--- src/rtl/mem_access_stage.sv ---
`default_nettype none
// ============================================================================
//  Module      : mem_access_stage
//  Description : MEM stage of a 5-stage MIPS32 pipeline. Issues word loads and
//                stores to a variable-latency data memory over a req/ready
//                handshake, stalls upstream while an access is outstanding,
//                aborts misaligned or timed-out accesses, and registers the
//                MEM/WB results (including the forwarded write-back value).
//  Revision    : 1.0 - initial release
// ----------------------------------------------------------------------------
//  Ports
//    clk, reset               : pipeline clock, asynchronous active-low reset
//    ex_mem_*                 : EX/MEM pipeline register contents
//    dmem_req/we/addr/wdata   : data memory request (addr/we/wdata 0 when idle)
//    dmem_ready/rdata         : data memory completion and load data
//    mem_stall                : freeze PC, IF/ID, ID/EX, EX/MEM this cycle
//    mem_wb_*                 : registered MEM/WB outputs
//    mem_misaligned           : one-cycle pulse after a misaligned access
//    mem_bus_error            : one-cycle pulse after an access timeout
// ============================================================================
module mem_access_stage #(
    parameter int TIMEOUT_CYCLES = 16
) (
    input  logic        clk,
    input  logic        reset,
    input  logic        ex_mem_valid,
    input  logic [31:0] ex_mem_alu_result,
    input  logic [31:0] ex_mem_store_data,
    input  logic        ex_mem_mem_read,
    input  logic        ex_mem_mem_write,
    input  logic        ex_mem_mem_to_reg,
    input  logic        ex_mem_reg_write,
    input  logic [4:0]  ex_mem_dest_reg,
    output logic        dmem_req,
    output logic        dmem_we,
    output logic [31:0] dmem_addr,
    output logic [31:0] dmem_wdata,
    input  logic        dmem_ready,
    input  logic [31:0] dmem_rdata,
    output logic        mem_stall,
    output logic        mem_wb_valid,
    output logic        mem_wb_reg_write,
    output logic [4:0]  mem_wb_dest_reg,
    output logic [31:0] mem_wb_write_back_result,
    output logic        mem_misaligned,
    output logic        mem_bus_error
);

    localparam int              CNT_W  = $clog2(TIMEOUT_CYCLES);
    localparam logic [CNT_W-1:0] C_LAST = CNT_W'(TIMEOUT_CYCLES - 1);
    localparam logic [CNT_W-1:0] C_ONE  = CNT_W'(1);

    localparam logic [0:0] S_IDLE = 1'b0;
    localparam logic [0:0] S_WAIT = 1'b1;

    // FSM and request latches
    logic [0:0]       state_q, state_d;
    logic [CNT_W-1:0] count_q, count_d;
    logic [31:0]      addr_q,  addr_d;
    logic [31:0]      wdata_q, wdata_d;
    logic             we_q,    we_d;
    // Write-back attributes of the outstanding op, so WAIT never looks at
    // the EX/MEM inputs.
    logic             m2r_q,   m2r_d;
    logic             rw_q,    rw_d;
    logic [4:0]       dest_q,  dest_d;

    // MEM/WB register
    logic             wb_valid_q, wb_valid_d;
    logic             wb_rw_q,    wb_rw_d;
    logic [4:0]       wb_dest_q,  wb_dest_d;
    logic [31:0]      wb_res_q,   wb_res_d;
    logic             misal_q,    buserr_q;

    logic        w_op, w_aligned;
    logic        w_req, w_we, w_stall, w_abort, w_misalign;
    logic [31:0] w_addr, w_wdata;

    assign w_op      = ex_mem_valid & (ex_mem_mem_read | ex_mem_mem_write);
    assign w_aligned = (ex_mem_alu_result[1:0] == 2'b00);

    always_comb begin
        state_d    = state_q;
        count_d    = count_q;
        addr_d     = addr_q;
        wdata_d    = wdata_q;
        we_d       = we_q;
        m2r_d      = m2r_q;
        rw_d       = rw_q;
        dest_d     = dest_q;
        w_req      = 1'b0;
        w_we       = 1'b0;
        w_addr     = 32'd0;
        w_wdata    = 32'd0;
        w_stall    = 1'b0;
        w_abort    = 1'b0;
        w_misalign = 1'b0;

        case (state_q)
            S_IDLE: begin
                if (w_op && w_aligned) begin
                    w_req   = 1'b1;
                    w_we    = ex_mem_mem_write;   // write wins over read
                    w_addr  = ex_mem_alu_result;
                    w_wdata = ex_mem_store_data;
                    if (!dmem_ready) begin
                        w_stall = 1'b1;
                        state_d = S_WAIT;
                        count_d = C_ONE;
                        addr_d  = ex_mem_alu_result;
                        wdata_d = ex_mem_store_data;
                        we_d    = ex_mem_mem_write;
                        m2r_d   = ex_mem_mem_to_reg;
                        rw_d    = ex_mem_reg_write;
                        dest_d  = ex_mem_dest_reg;
                    end
                end else if (w_op) begin
                    w_misalign = 1'b1;
                end
            end
            S_WAIT: begin
                w_req   = 1'b1;
                w_we    = we_q;
                w_addr  = addr_q;
                w_wdata = wdata_q;
                if (dmem_ready) begin
                    // Completion wins even in the timeout cycle.
                    state_d = S_IDLE;
                    count_d = '0;
                end else if (count_q == C_LAST) begin
                    w_abort = 1'b1;
                    state_d = S_IDLE;
                    count_d = '0;
                end else begin
                    w_stall = 1'b1;
                    count_d = count_q + C_ONE;
                end
            end
            default: begin
                state_d = S_IDLE;
                count_d = '0;
            end
        endcase
    end

    // MEM/WB next state: bubble on stall/abort/misalign, otherwise capture
    // either the completing WAIT op (latched) or the current EX/MEM contents.
    always_comb begin
        wb_valid_d = 1'b0;
        wb_rw_d    = 1'b0;
        wb_dest_d  = wb_dest_q;
        wb_res_d   = wb_res_q;
        if (!(w_stall || w_abort || w_misalign)) begin
            if (state_q == S_WAIT) begin
                wb_valid_d = 1'b1;
                wb_rw_d    = rw_q;
                wb_dest_d  = dest_q;
                wb_res_d   = m2r_q ? dmem_rdata : addr_q;
            end else begin
                wb_valid_d = ex_mem_valid;
                wb_rw_d    = ex_mem_valid & ex_mem_reg_write;
                wb_dest_d  = ex_mem_dest_reg;
                wb_res_d   = ex_mem_mem_to_reg ? dmem_rdata : ex_mem_alu_result;
            end
        end
    end

    always_ff @(posedge clk or negedge reset) begin
        if (!reset) begin
            state_q    <= S_IDLE;
            count_q    <= '0;
            addr_q     <= 32'd0;
            wdata_q    <= 32'd0;
            we_q       <= 1'b0;
            m2r_q      <= 1'b0;
            rw_q       <= 1'b0;
            dest_q     <= 5'd0;
            wb_valid_q <= 1'b0;
            wb_rw_q    <= 1'b0;
            wb_dest_q  <= 5'd0;
            wb_res_q   <= 32'd0;
            misal_q    <= 1'b0;
            buserr_q   <= 1'b0;
        end else begin
            state_q    <= state_d;
            count_q    <= count_d;
            addr_q     <= addr_d;
            wdata_q    <= wdata_d;
            we_q       <= we_d;
            m2r_q      <= m2r_d;
            rw_q       <= rw_d;
            dest_q     <= dest_d;
            wb_valid_q <= wb_valid_d;
            wb_rw_q    <= wb_rw_d;
            wb_dest_q  <= wb_dest_d;
            wb_res_q   <= wb_res_d;
            misal_q    <= w_misalign;
            buserr_q   <= w_abort;
        end
    end

    // The request and stall are gated by reset so they drop immediately,
    // even while upstream is still presenting a memory op.
    assign dmem_req   = w_req & reset;
    assign dmem_we    = w_we & reset;
    assign dmem_addr  = reset ? w_addr  : 32'd0;
    assign dmem_wdata = reset ? w_wdata : 32'd0;
    assign mem_stall  = w_stall & reset;

    assign mem_wb_valid             = wb_valid_q;
    assign mem_wb_reg_write         = wb_rw_q;
    assign mem_wb_dest_reg          = wb_dest_q;
    assign mem_wb_write_back_result = wb_res_q;
    assign mem_misaligned           = misal_q;
    assign mem_bus_error            = buserr_q;

endmodule
`default_nettype wire
--- config.mk ---
export PLATFORM = asap7
export DESIGN_NAME = mem_access_stage
export DESIGN_NICKNAME = d
export VERILOG_FILES = /design/src/rtl/mem_access_stage.sv
export SDC_FILE = /design/constraint.sdc
export NUM_CORES = 1
export LEC_CHECK = 0
export BUFFER_PORTS_ARGS = -buffer_cell BUFx4_ASAP7_75t_R
export CORE_MARGIN = 1
export CORE_UTILIZATION = 35
export CORNER = TC
export CTS_CLUSTER_DIAMETER = 40
export DETAILED_ROUTE_END_ITERATION = 8
export SLEW_MARGIN = 15
export SYNTH_ARGS = -nofsm -noshare
export SYNTH_HDL_FRONTEND = slang
export SYNTH_SLANG_ARGS = --single-unit
--- constraint.sdc ---
# times in ps, capacitances in fF
create_clock -name clk -period 561 [get_ports clk]
set_input_delay 168.3 -clock clk [delete_from_list [all_inputs] [get_ports clk]]
set_output_delay 168.3 -clock clk [all_outputs]
set_load 0.5 [all_outputs]
After elaboration in Yosys (flattened, before gate mapping):

Index checks and enable logic that the tools add are counted.

* bits of input ports: 109
* output and inout port bits: 108
* word-level logic and storage cells: 66
* bits in registers: 118

* equal/unequal tests: 3
* bitwise logic cells: 8
* add/subtract/negate cells: 1
* multiplexer cells: 34
* reductions and logical operators: 6

Operators by type and width (count)
* 32-bit 2-to-1 mux: 7
* 32-bit one-hot mux with 2 select lines: 2
* 1-bit 2-to-1 mux: 16
* 4-bit 2-to-1 mux: 4
* 4-bit one-hot mux with 2 select lines: 1
* 1-bit one-hot mux with 2 select lines: 3
* 1-bit AND: 5
* 5-bit 2-to-1 mux: 1
* 4-bit by 1-bit adder with 4-bit output (second input constant): 1
* 4-bit == test (second input constant): 1
* 2-bit inequality test (second input constant): 2
* 3-bit AND reduction: 1
* 2-bit logical NOT: 1
* 1-bit logical OR: 2
* 1-bit NOT: 2
* 2-bit AND reduction: 1
* 1-bit logical AND: 1
* 1-bit bitwise OR: 1

Logic depth before layout (Yosys ltp):

Gate-level depths: netlist (run 1).

* word-level depth: 8
* gate-level depth with buffers: 6

Worst setup path after synthesis (run 1):

No wires, ideal clock.

* kind: input-to-output
* start point: input port ex_mem_valid
* end point: output port dmem_addr[16]
* setup slack: 85.6 ps
* data arrival time: 307.1 ps
* path buffers: 2
* stages: 6
* cells stage by stage: OA21x2 -> AND2x2 -> BUFx6f -> BUFx3 -> AND4x1 -> AO21x2

* word-level cells in the longest chain between the ends: 5

RTL lines
* start, declared: line 26 `input logic ex_mem_valid,`
* 1-bit AND: line 79 `assign w_op = ex_mem_valid & (ex_mem_mem_read | ex_mem_mem_write);`
* 1-bit logical AND: line 101 `if (w_op && w_aligned) begin`
* 32-bit 2-to-1 mux: line 101
* 32-bit one-hot mux with 2 select lines: line 99 `case (state_q)`
* 32-bit 2-to-1 mux: line 206 `assign dmem_addr = reset ? w_addr : 32'd0;`
* end, declared: line 36 `output logic [31:0] dmem_addr,`

Every way passes these cells.

Worst setup path after layout (run 1):

* start point: input port ex_mem_mem_write
* end point: output port dmem_addr[10]

* word-level cells in the longest chain between the ends: 6

RTL lines
* start, declared: line 30 `input logic ex_mem_mem_write,`
* 1-bit bitwise OR: line 79
* 1-bit AND: line 79
* 1-bit logical AND: line 101
* 32-bit 2-to-1 mux: line 101
* 32-bit one-hot mux with 2 select lines: line 99
* 32-bit 2-to-1 mux: line 206

Every way passes these cells.

==> results.yml, run 1 <==
pwr:
  power.leakage_nw: 117
  p_sw_share_pct: 34.2
  p_switching_mw: 0.277
  power_frac_comb_pct: 31.6
  power_mw: 0.812
  clkPwrFrac_pct: 33.8
  irDropWorstVdd_mv: 1.68
  powerDensity_nw_per_um2: 5650
  pwr-share-seq_pct: 34.6
  p_int_mw: 0.535
die:
  core_sq_um: 313
  die_width_um: 19.9
  num_rows: 65
  die_area_sq_um: 395
  fp.dieH_um: 19.9
  start_util_pct: 35.7
  ioPinCount: 217
placed_design:
  dp_hpwl_um: 1880
  dp_cells: 1254
  io_buffers: 216
  routabilityCongestion: 0.533
  place_ws_ps: 26.6
worst_setup_path:
  worstSetupStartpointType: "primary input"
  critPathMaxFanout: 41
  cp.required_ps: 393
  r2r_slack_ps: 164
  worstSetupPathType: "primary input to output port"
  endpoint_kind: "output port"
  crit_arrival_ps: 369
  ff2ff_path_depth: 5
  rr_endpoint: "mem_wb_write_back_result[11]$_DFFE_PN0N_"
  regToRegStartpoint: "state_q$_DFF_PN0_"
drt:
  first_pass_iters: 3
  drc: 0
  drt_iter0_markers: 164
  wl_m2_um: 1100
  wl_m3_um: 1280
  routed_wl_um: 2790
  viasPerCell: 6.67
  postRouteAntennaNets: 0
  dr_total_vias: 8580
  wl_m4_um: 263
  wl_per_cell_um: 2.17
clock_network:
  clk_path_buf_depth: 2
  post-cts-setup-buffer-count: 0
  htree_levels: 4
  tritoncts: "done"
  clock_latency_ps: 85
  clockRootBuffer: "BUFx4"
  cts_sinks: 118
  cts_inserted_buffers: 17
  clk_pin_slew_worst_paths_ps: 15
global_route:
  overflow: 0
  grt_pass1_wl_um: 4240
  grt_use_total_pct: 8.60
  grt_start_max_net_pins: 84
  grt_pass1_vias: 7905
final_layout:
  final_cell_mix: "BUFx4, INVx1, NAND2x1"
  nets: 1252
  drive_gt1_share_pct: 40.5
  area.growth.synth_to_final_pct: 28.7
  layout.cells.most_common: "BUFx4"
  fill_cells: 1682
  stdcell_count: 1286
  diodes: 0
timing:
  period_minus_slack_ps: 537
  fin_ws_ps: 24.1
  fmax_mhz: 1860
  hold_violations: 0
  maxSlewViolCount: 0
  whs_ps: 57.5
  rsz0062_at_grt: "no"
  worst_slew_pin_slew_ps: 213
  setup_viol: 0
  fin_worst_skew_ps: 6.65
  finalSetupTns_ps: 0
  fin_crit_sh_pct: 95.7
  relSlewSlack_pct: 33.3
min_path:
  holdPathEnd: "mem_wb_dest_reg[2]$_DFFE_PN0N_"
  whs_path_depth: 1
  hold_class: "flop to flop"
  worstHoldStart: "mem_wb_dest_reg[2]$_DFFE_PN0N_"
synthesis:
  syn_area_per_cell_sq_um: 0.133
  synthDistinctLibCells: 28
  ys_ff_latch: 118
  ys_seq_area_share_pct: 40.0
  yosysWarnings: 1
  syn_area_sq_um: 112
  synth_cells: 843
flow_run:
  drv_cap: 0
outcome:
  status: "completed"
-- cell usage after synthesis --
cell	number	area share, %
INVx1	144	5.6
AND2x4	10	1.3
AND2x2	67	5.2
AO31x2	31	6.5
BUFx6f	5	0.65
BUFx12f	4	0.94
AOI21x1	5	0.52
TIEHIx1	1	0.039
NAND2x1	124	9.7
OR3x1	4	0.31
AOI22x1	1	0.13
AO32x1	37	3.9
DFFASRHQNx1	118	40
OAI21x1	31	3.2
OR5x1	1	0.10
AO22x1	1	0.12
AND3x1	4	0.31
AO21x1	64	5.0
OA21x2	8	0.73
AND4x1	29	2.6
AND4x2	1	0.10
AO21x2	40	3.7
NOR2x1	9	0.70
BUFx2	49	3.2
XOR2x2	1	0.14
OR2x2	6	0.47
BUFx3	12	0.94
OA211x2	36	3.8
-- how the worst max path moves through the flow --
stage                       from             to  cells after the start
3_5_place_dp    ex_mem_mem_write  dmem_addr[16]                      7
4_1_cts        state_q$_DFF_PN0_  dmem_wdata[2]                      4
3_3_place_gp    ex_mem_mem_write  dmem_addr[16]                      7
5_1_grt         ex_mem_mem_write  dmem_addr[16]                      7
6_report        ex_mem_mem_write  dmem_addr[10]                      7
2_1_floorplan       ex_mem_valid  dmem_addr[16]                      6
-- stage by stage --
stage | cell area (sq um) | utilization, %
after floorplan | 117 | -
after global placement | 138 | 44.2
after detailed placement | 138 | 44.2
after CTS | 144 | 46.0
after global routing | 144 | 46.0
final | 144 | 46.0
-- per-layer routing --
layer / up-vias / part of all wire (%) / GRT usage, %
M1: 3275 / - / -
M2: 4753 / 39 / 19.2
M3: 418 / 46 / 16.4
M4: 132 / 9.4 / 3.60
M5: 2 / 5.3 / 3.08
M6: 0 / 0 / 0
M7: - / 0 / 0
-- power by group through the flow --
stage | combinational (mW) | sequential, mW | clock, mW
6_report | 0.256 | 0.281 | 0.275
5_1_grt | 0.271 | 0.283 | 0.286
4_1_cts | 0.258 | 0.282 | 0.278
3_5_place_dp | 0.257 | 0.286 | 0
3_3_place_gp | 0.256 | 0.286 | 0
2_1_floorplan | 0.180 | 0.284 | 0
-- critical path: stages --
cell and delay (ps):
BUFx4 25, OA21x2 30, AND2x2 26, BUFx6f 31
AND4x1 31, AO21x1 22, BUFx4 26
-- cell families (layout without fill, tap and decap cells) --
| family | Yosys count | in the layout | share of synthesized area [%] |
|---|---|---|---|
| other | 1 | 118 | 0.0391 |
| buffers and inverters | 214 | 410 | 11.4 |
| DFF | 118 | 118 | 40.0 |
| AOI/OAI and AO/OA | 254 | 254 | 27.5 |
| and+or+nand+nor | 255 | 255 | 20.9 |
| xor gates and xnor gates | 1 | 1 | 0.144 |
-- layout make-up --
class	count	area (sq um)	share of cell area, %
inverter	144	6.33	4.40
clock buffer	18	3.54	2.46
clock inverter	14	1.88	1.31
tie	118	5.16	3.59
tap	130	3.79	2.64
multi-input combinational	510	54.3	37.8
sequential	118	44.7	31.1
timing repair buffer	234	24.0	16.7
-- repair_timing --
| item | CTS | global route |
|---|---|---|
| resized for setup | 0 | 1 |
| setup endpoints to repair | 0 | 4 |
| hold buffers | 0 | 0 |
| endpoints found under the hold margin | 0 | 0 |
Note: power is estimated with default switching activity, not from simulation.
==> inputs of run 2 (changes only) <==
- clock period: 561 -> 660 ps (I/O delays scaled with it)
==> results.yml, run 2 (same netlist as run 1, synthesis figures left out) <==
pwr:
  power.leakage_nw: 116
  clkPwrFrac_pct: 33.8
  p_sw_share_pct: 32.1
  powerDensity_nw_per_um2: 4820
  p_switching_mw: 0.221
  irDropWorstVdd_mv: 1.60
  power_frac_comb_pct: 31.5
  p_int_mw: 0.468
  pwr-share-seq_pct: 34.7
clock_network:
  tritoncts: "done"
  cts_inserted_buffers: 17
  htree_levels: 4
  hold_buffers: 0
  clockRootBuffer: "BUFx4"
  clk_path_buf_depth: 2
  cts_resized: 0
  clock_latency_ps: 84
  post-cts-setup-buffer-count: 0
  clk_pin_slew_worst_paths_ps: 15
  cts_sinks: 118
timing:
  fin_crit_sh_pct: 93.3
  hold_violations: 0
  finalSetupTns_ps: 0
  maxSlewViolCount: 0
  fin_worst_skew_ps: 4.89
  period_minus_slack_ps: 616
  worst_slew_pin_slew_ps: 219
  relSlewSlack_pct: 31.6
  fin_ws_ps: 44.1
  setup_viol: 0
  rsz0062_at_grt: "no"
  fmax_mhz: 1620
global_route:
  grt_use_total_pct: 8.60
  grt_pass1_vias: 7919
  grt_pass1_wl_um: 4230
  top_usage_layer: "M2"
  use_m2_pct: 19.0
  globalRoutem3Util_pct: 16.8
  use_m4_pct: 3.65
  overflow: 0
  grt_start_max_net_pins: 77
final_layout:
  fill_cells: 1630
  seq_area_sq_um: 44.7
  diodes: 0
  post-route-cell-area_sq_um: 143
  multi_input_area_sq_um: 54.3
  nets: 1250
  area.growth.synth_to_final_pct: 28.0
  layout.cells.most_common: "BUFx4"
  drive_gt1_share_pct: 40.4
  final_cell_mix: "BUFx4, INVx1, NAND2x1"
drt:
  wl_m2_um: 1080
  routed_wl_um: 2790
  wl_per_cell_um: 2.17
  dr_total_vias: 8566
  drt_iter0_markers: 172
  drc: 0
  postRouteAntennaNets: 0
  wl_m3_um: 1310
  first_pass_iters: 3
  viasPerCell: 6.67
  wl_m4_um: 270
worst_setup_path:
  worstSetupStartpointType: "primary input"
  crit_path_top_delay_cell: "AND2x2"
  crit_path_frequent_cell: "BUFx4"
  cp.required_ps: 462
  crit_arrival_ps: 418
  critPathMaxFanout: 21
  max_stage_delay_ps: 48
  worstSetupPathType: "primary input to output port"
  endpoint_kind: "output port"
  path_cells: "BUFx4, OA21x2, AND2x2, BUFx6f, AND4x1, AO21x1, BUFx4"
  path_buf_inv: 3
  path_delay_family: "buffers and inverters"
die:
  die_width_um: 19.9
  fp.dieH_um: 19.9
  die_area_sq_um: 395
  ioPinCount: 217
  core_sq_um: 313
  num_rows: 65
  start_util_pct: 35.7
placed_design:
  placed_area_sq_um: 138
  io_buffers: 216
  place_ws_ps: 46.4
  dp_hpwl_um: 1880
  routabilityCongestion: 0.545
outcome:
  status: "completed"
flow_run:
  drv_cap: 0
min_path:
  hold_class: "flop to flop"
==> run 2: routing by layer <==
| layer | part of all wire, % | vias to the layer above |
|---|---|---|
| M7 | 0 | - |
| M6 | 0 | 0 |
| M5 | 4.7 | 2 |
| M4 | 9.7 | 124 |
| M3 | 47 | 439 |
| M2 | 39 | 4730 |
| M1 | - | 3271 |
==> run 2: power groups by stage <==
stage | clock network, mW | logic [mW] | registers [mW]
4_1_cts | 0.237 | 0.219 | 0.240
3_5_place_dp | 0 | 0.218 | 0.243
2_1_floorplan | 0 | 0.153 | 0.241
5_1_grt | 0.245 | 0.230 | 0.241
3_3_place_gp | 0 | 0.217 | 0.243
6_report | 0.233 | 0.217 | 0.239
==> run 2: path summary, 6_finish.rpt <==
| path | start | to | slack (ps) | cells past startpoint |
|---|---|---|---|---|
| worst max register to register | state_q$_DFF_PN0_ | addr_q[11]$_DFFE_PN0P_ | 215 | 7 |
| max in group asynchronous | reset | dest_q[0]$_DFFE_PN0P_ | 457 | 2 |
| worst min-delay path | mem_wb_dest_reg[1]$_DFFE_PN0N_ | mem_wb_dest_reg[1]$_DFFE_PN0N_ | 57 | 1 |
| worst max-delay path | ex_mem_valid | dmem_addr[2] | 44 | 7 |
| worst min register to register | mem_wb_dest_reg[1]$_DFFE_PN0N_ | mem_wb_dest_reg[1]$_DFFE_PN0N_ | 57 | 1 |
| min in group asynchronous | reset | mem_wb_write_back_result[12]$_DFFE_PN0N_ | 150 | 2 |
==> run 2: final cells by class <==
type | count | share of cell area, %
Clock inverter | 9 | 0.561
Inverter | 144 | 4.42
Clock buffer | 23 | 2.99
Timing Repair Buffer | 232 | 16.6
Sequential cell | 118 | 31.3
Multi-Input combinational cell | 510 | 37.9
Tap cell | 130 | 2.65
Tie cell | 118 | 3.61
==> run 2: metrics by stage <==
stage	hold slack [ps]	util (%)	power, mW	std cells
final	56.9	45.7	0.689	1284
after global routing	59.9	45.7	0.716	1284
after CTS	57.5	45.7	0.695	1284
after detailed placement	57.9	44.1	0.461	1252
after global placement	57.6	44.1	0.460	1252
after floorplan	56.0	-	0.394	960
==> inputs of run 3 (changes only) <==
- clock period: 660 -> 770 ps (I/O delays scaled with it)
==> results.yml, run 3 (same netlist as run 1, synthesis figures left out) <==
drt:
  dr_total_vias: 8640
  drt_iter0_markers: 123
  drc: 0
  first_pass_iters: 3
  routed_wl_um: 2800
  wl_per_cell_um: 2.19
  viasPerCell: 6.75
  postRouteAntennaNets: 0
clock_network:
  post-cts-setup-buffer-count: 0
  clock_latency_ps: 84
  tritoncts: "done"
  cts_sinks: 118
  clk_path_buf_depth: 2
  clk_pin_slew_worst_paths_ps: 14
  htree_levels: 4
  hold_buffers: 0
  cts_resized: 0
  clockRootBuffer: "BUFx4"
  cts_inserted_buffers: 17
timing:
  finalSetupTns_ps: 0
  worst_slew_pin_slew_ps: 211
  maxSlewViolCount: 0
  fmax_mhz: 1450
  fin_crit_sh_pct: 89.7
  rsz0062_at_grt: "no"
  setup_viol: 0
  relSlewSlack_pct: 34.2
  fin_ws_ps: 79.4
  hold_violations: 0
  period_minus_slack_ps: 691
  fin_worst_skew_ps: 5.46
outcome:
  status: "completed"
final_layout:
  drive_gt1_share_pct: 40.2
  utilization_pct: 45.7
  layout.cells.most_common: "BUFx4"
  post-route-cell-area_sq_um: 143
  area.growth.synth_to_final_pct: 28.0
  fill_cells: 1668
  final_cell_mix: "BUFx4, INVx1, NAND2x1"
  diodes: 0
  nets: 1247
pwr:
  irDropWorstVdd_mv: 1.25
  power.leakage_nw: 116
  powerDensity_nw_per_um2: 4150
die:
  fp.dieH_um: 19.9
  start_util_pct: 35.7
  num_rows: 65
  ioPinCount: 217
  die_area_sq_um: 395
  core_sq_um: 313
  die_width_um: 19.9
worst_setup_path:
  crit_arrival_ps: 460
  endpoint_kind: "output port"
  worstSetupStartpointType: "primary input"
  critPathMaxFanout: 22
  worstSetupPathType: "primary input to output port"
  cp.required_ps: 539
global_route:
  grt_pass1_vias: 8152
  grt_use_total_pct: 8.62
  grt_pass1_wl_um: 4230
  overflow: 0
  grt_start_max_net_pins: 79
placed_design:
  io_buffers: 216
  placed_area_sq_um: 138
  dp_hpwl_um: 1880
  place_ws_ps: 80.5
  routabilityCongestion: 0.528
flow_run:
  drv_cap: 0
min_path:
  hold_class: "flop to flop"
[run 3: path summary, 6_finish.rpt]
check,to,startpoint,slack [ps],cells past startpoint
min reg2reg,mem_wb_dest_reg[1]$_DFFE_PN0N_,mem_wb_dest_reg[1]$_DFFE_PN0N_,57,1
min,mem_wb_dest_reg[1]$_DFFE_PN0N_,mem_wb_dest_reg[1]$_DFFE_PN0N_,57,1
max in group asynchronous,dest_q[0]$_DFFE_PN0P_,reset,445,3
max,dmem_addr[12],ex_mem_valid,79,7
max reg2reg,addr_q[11]$_DFFE_PN0P_,state_q$_DFF_PN0_,272,6
min in group asynchronous,mem_wb_write_back_result[13]$_DFFE_PN0N_,reset,152,1
[run 3: per-stage QoR]
stage	total power, mW	cells	hold WS, ps
2_1_floorplan	0.338	960	56.0
3_3_place_gp	0.394	1249	57.7
3_5_place_dp	0.396	1249	58.0
4_1_cts	0.599	1280	57.6
5_1_grt	0.616	1280	58.6
6_report	0.593	1280	57.3
[run 3: metal layers]
metal | share of wire [%] | routed length [um] | GRT usage [%]
M2 | 39 | 1080 | 18.8
M3 | 46 | 1300 | 16.9
M4 | 10 | 281 | 3.64
M5 | 5.0 | 141 | 3.02
M6 | 0 | 0 | 0
M7 | 0 | 0 | 0
[run 3: area by class of cell]
| type | instances | area (sq um) | share of cell area [%] |
|---|---|---|---|
| clock buffers | 22 | 4.30 | 3.01 |
| tie cells | 118 | 5.16 | 3.61 |
| repair buffers | 229 | 23.6 | 16.5 |
| multi-input cells | 510 | 54.3 | 38.0 |
| inverters | 144 | 6.33 | 4.43 |
| clock inverters | 9 | 0.802 | 0.561 |
| flip-flops and latches | 118 | 44.7 | 31.3 |
| well taps | 130 | 3.79 | 2.65 |
[run 3: critical path, cell delays in order]
cell and delay (ps):
BUFx4 24, OA21x2 29, AND2x2 53, BUFx6f 42, AND4x1 34, AO21x1 17
BUFx4 23
[run 3: where the power goes]
part	internal, mW	leakage [nW]	total [mW]	switching [mW]
combinational	0.0905	88.9	0.186	0.0954
clock	0.120	7.31	0.202	0.0819
sequential	0.193	19.8	0.206	0.0130
total	0.403	116	0.593	0.190
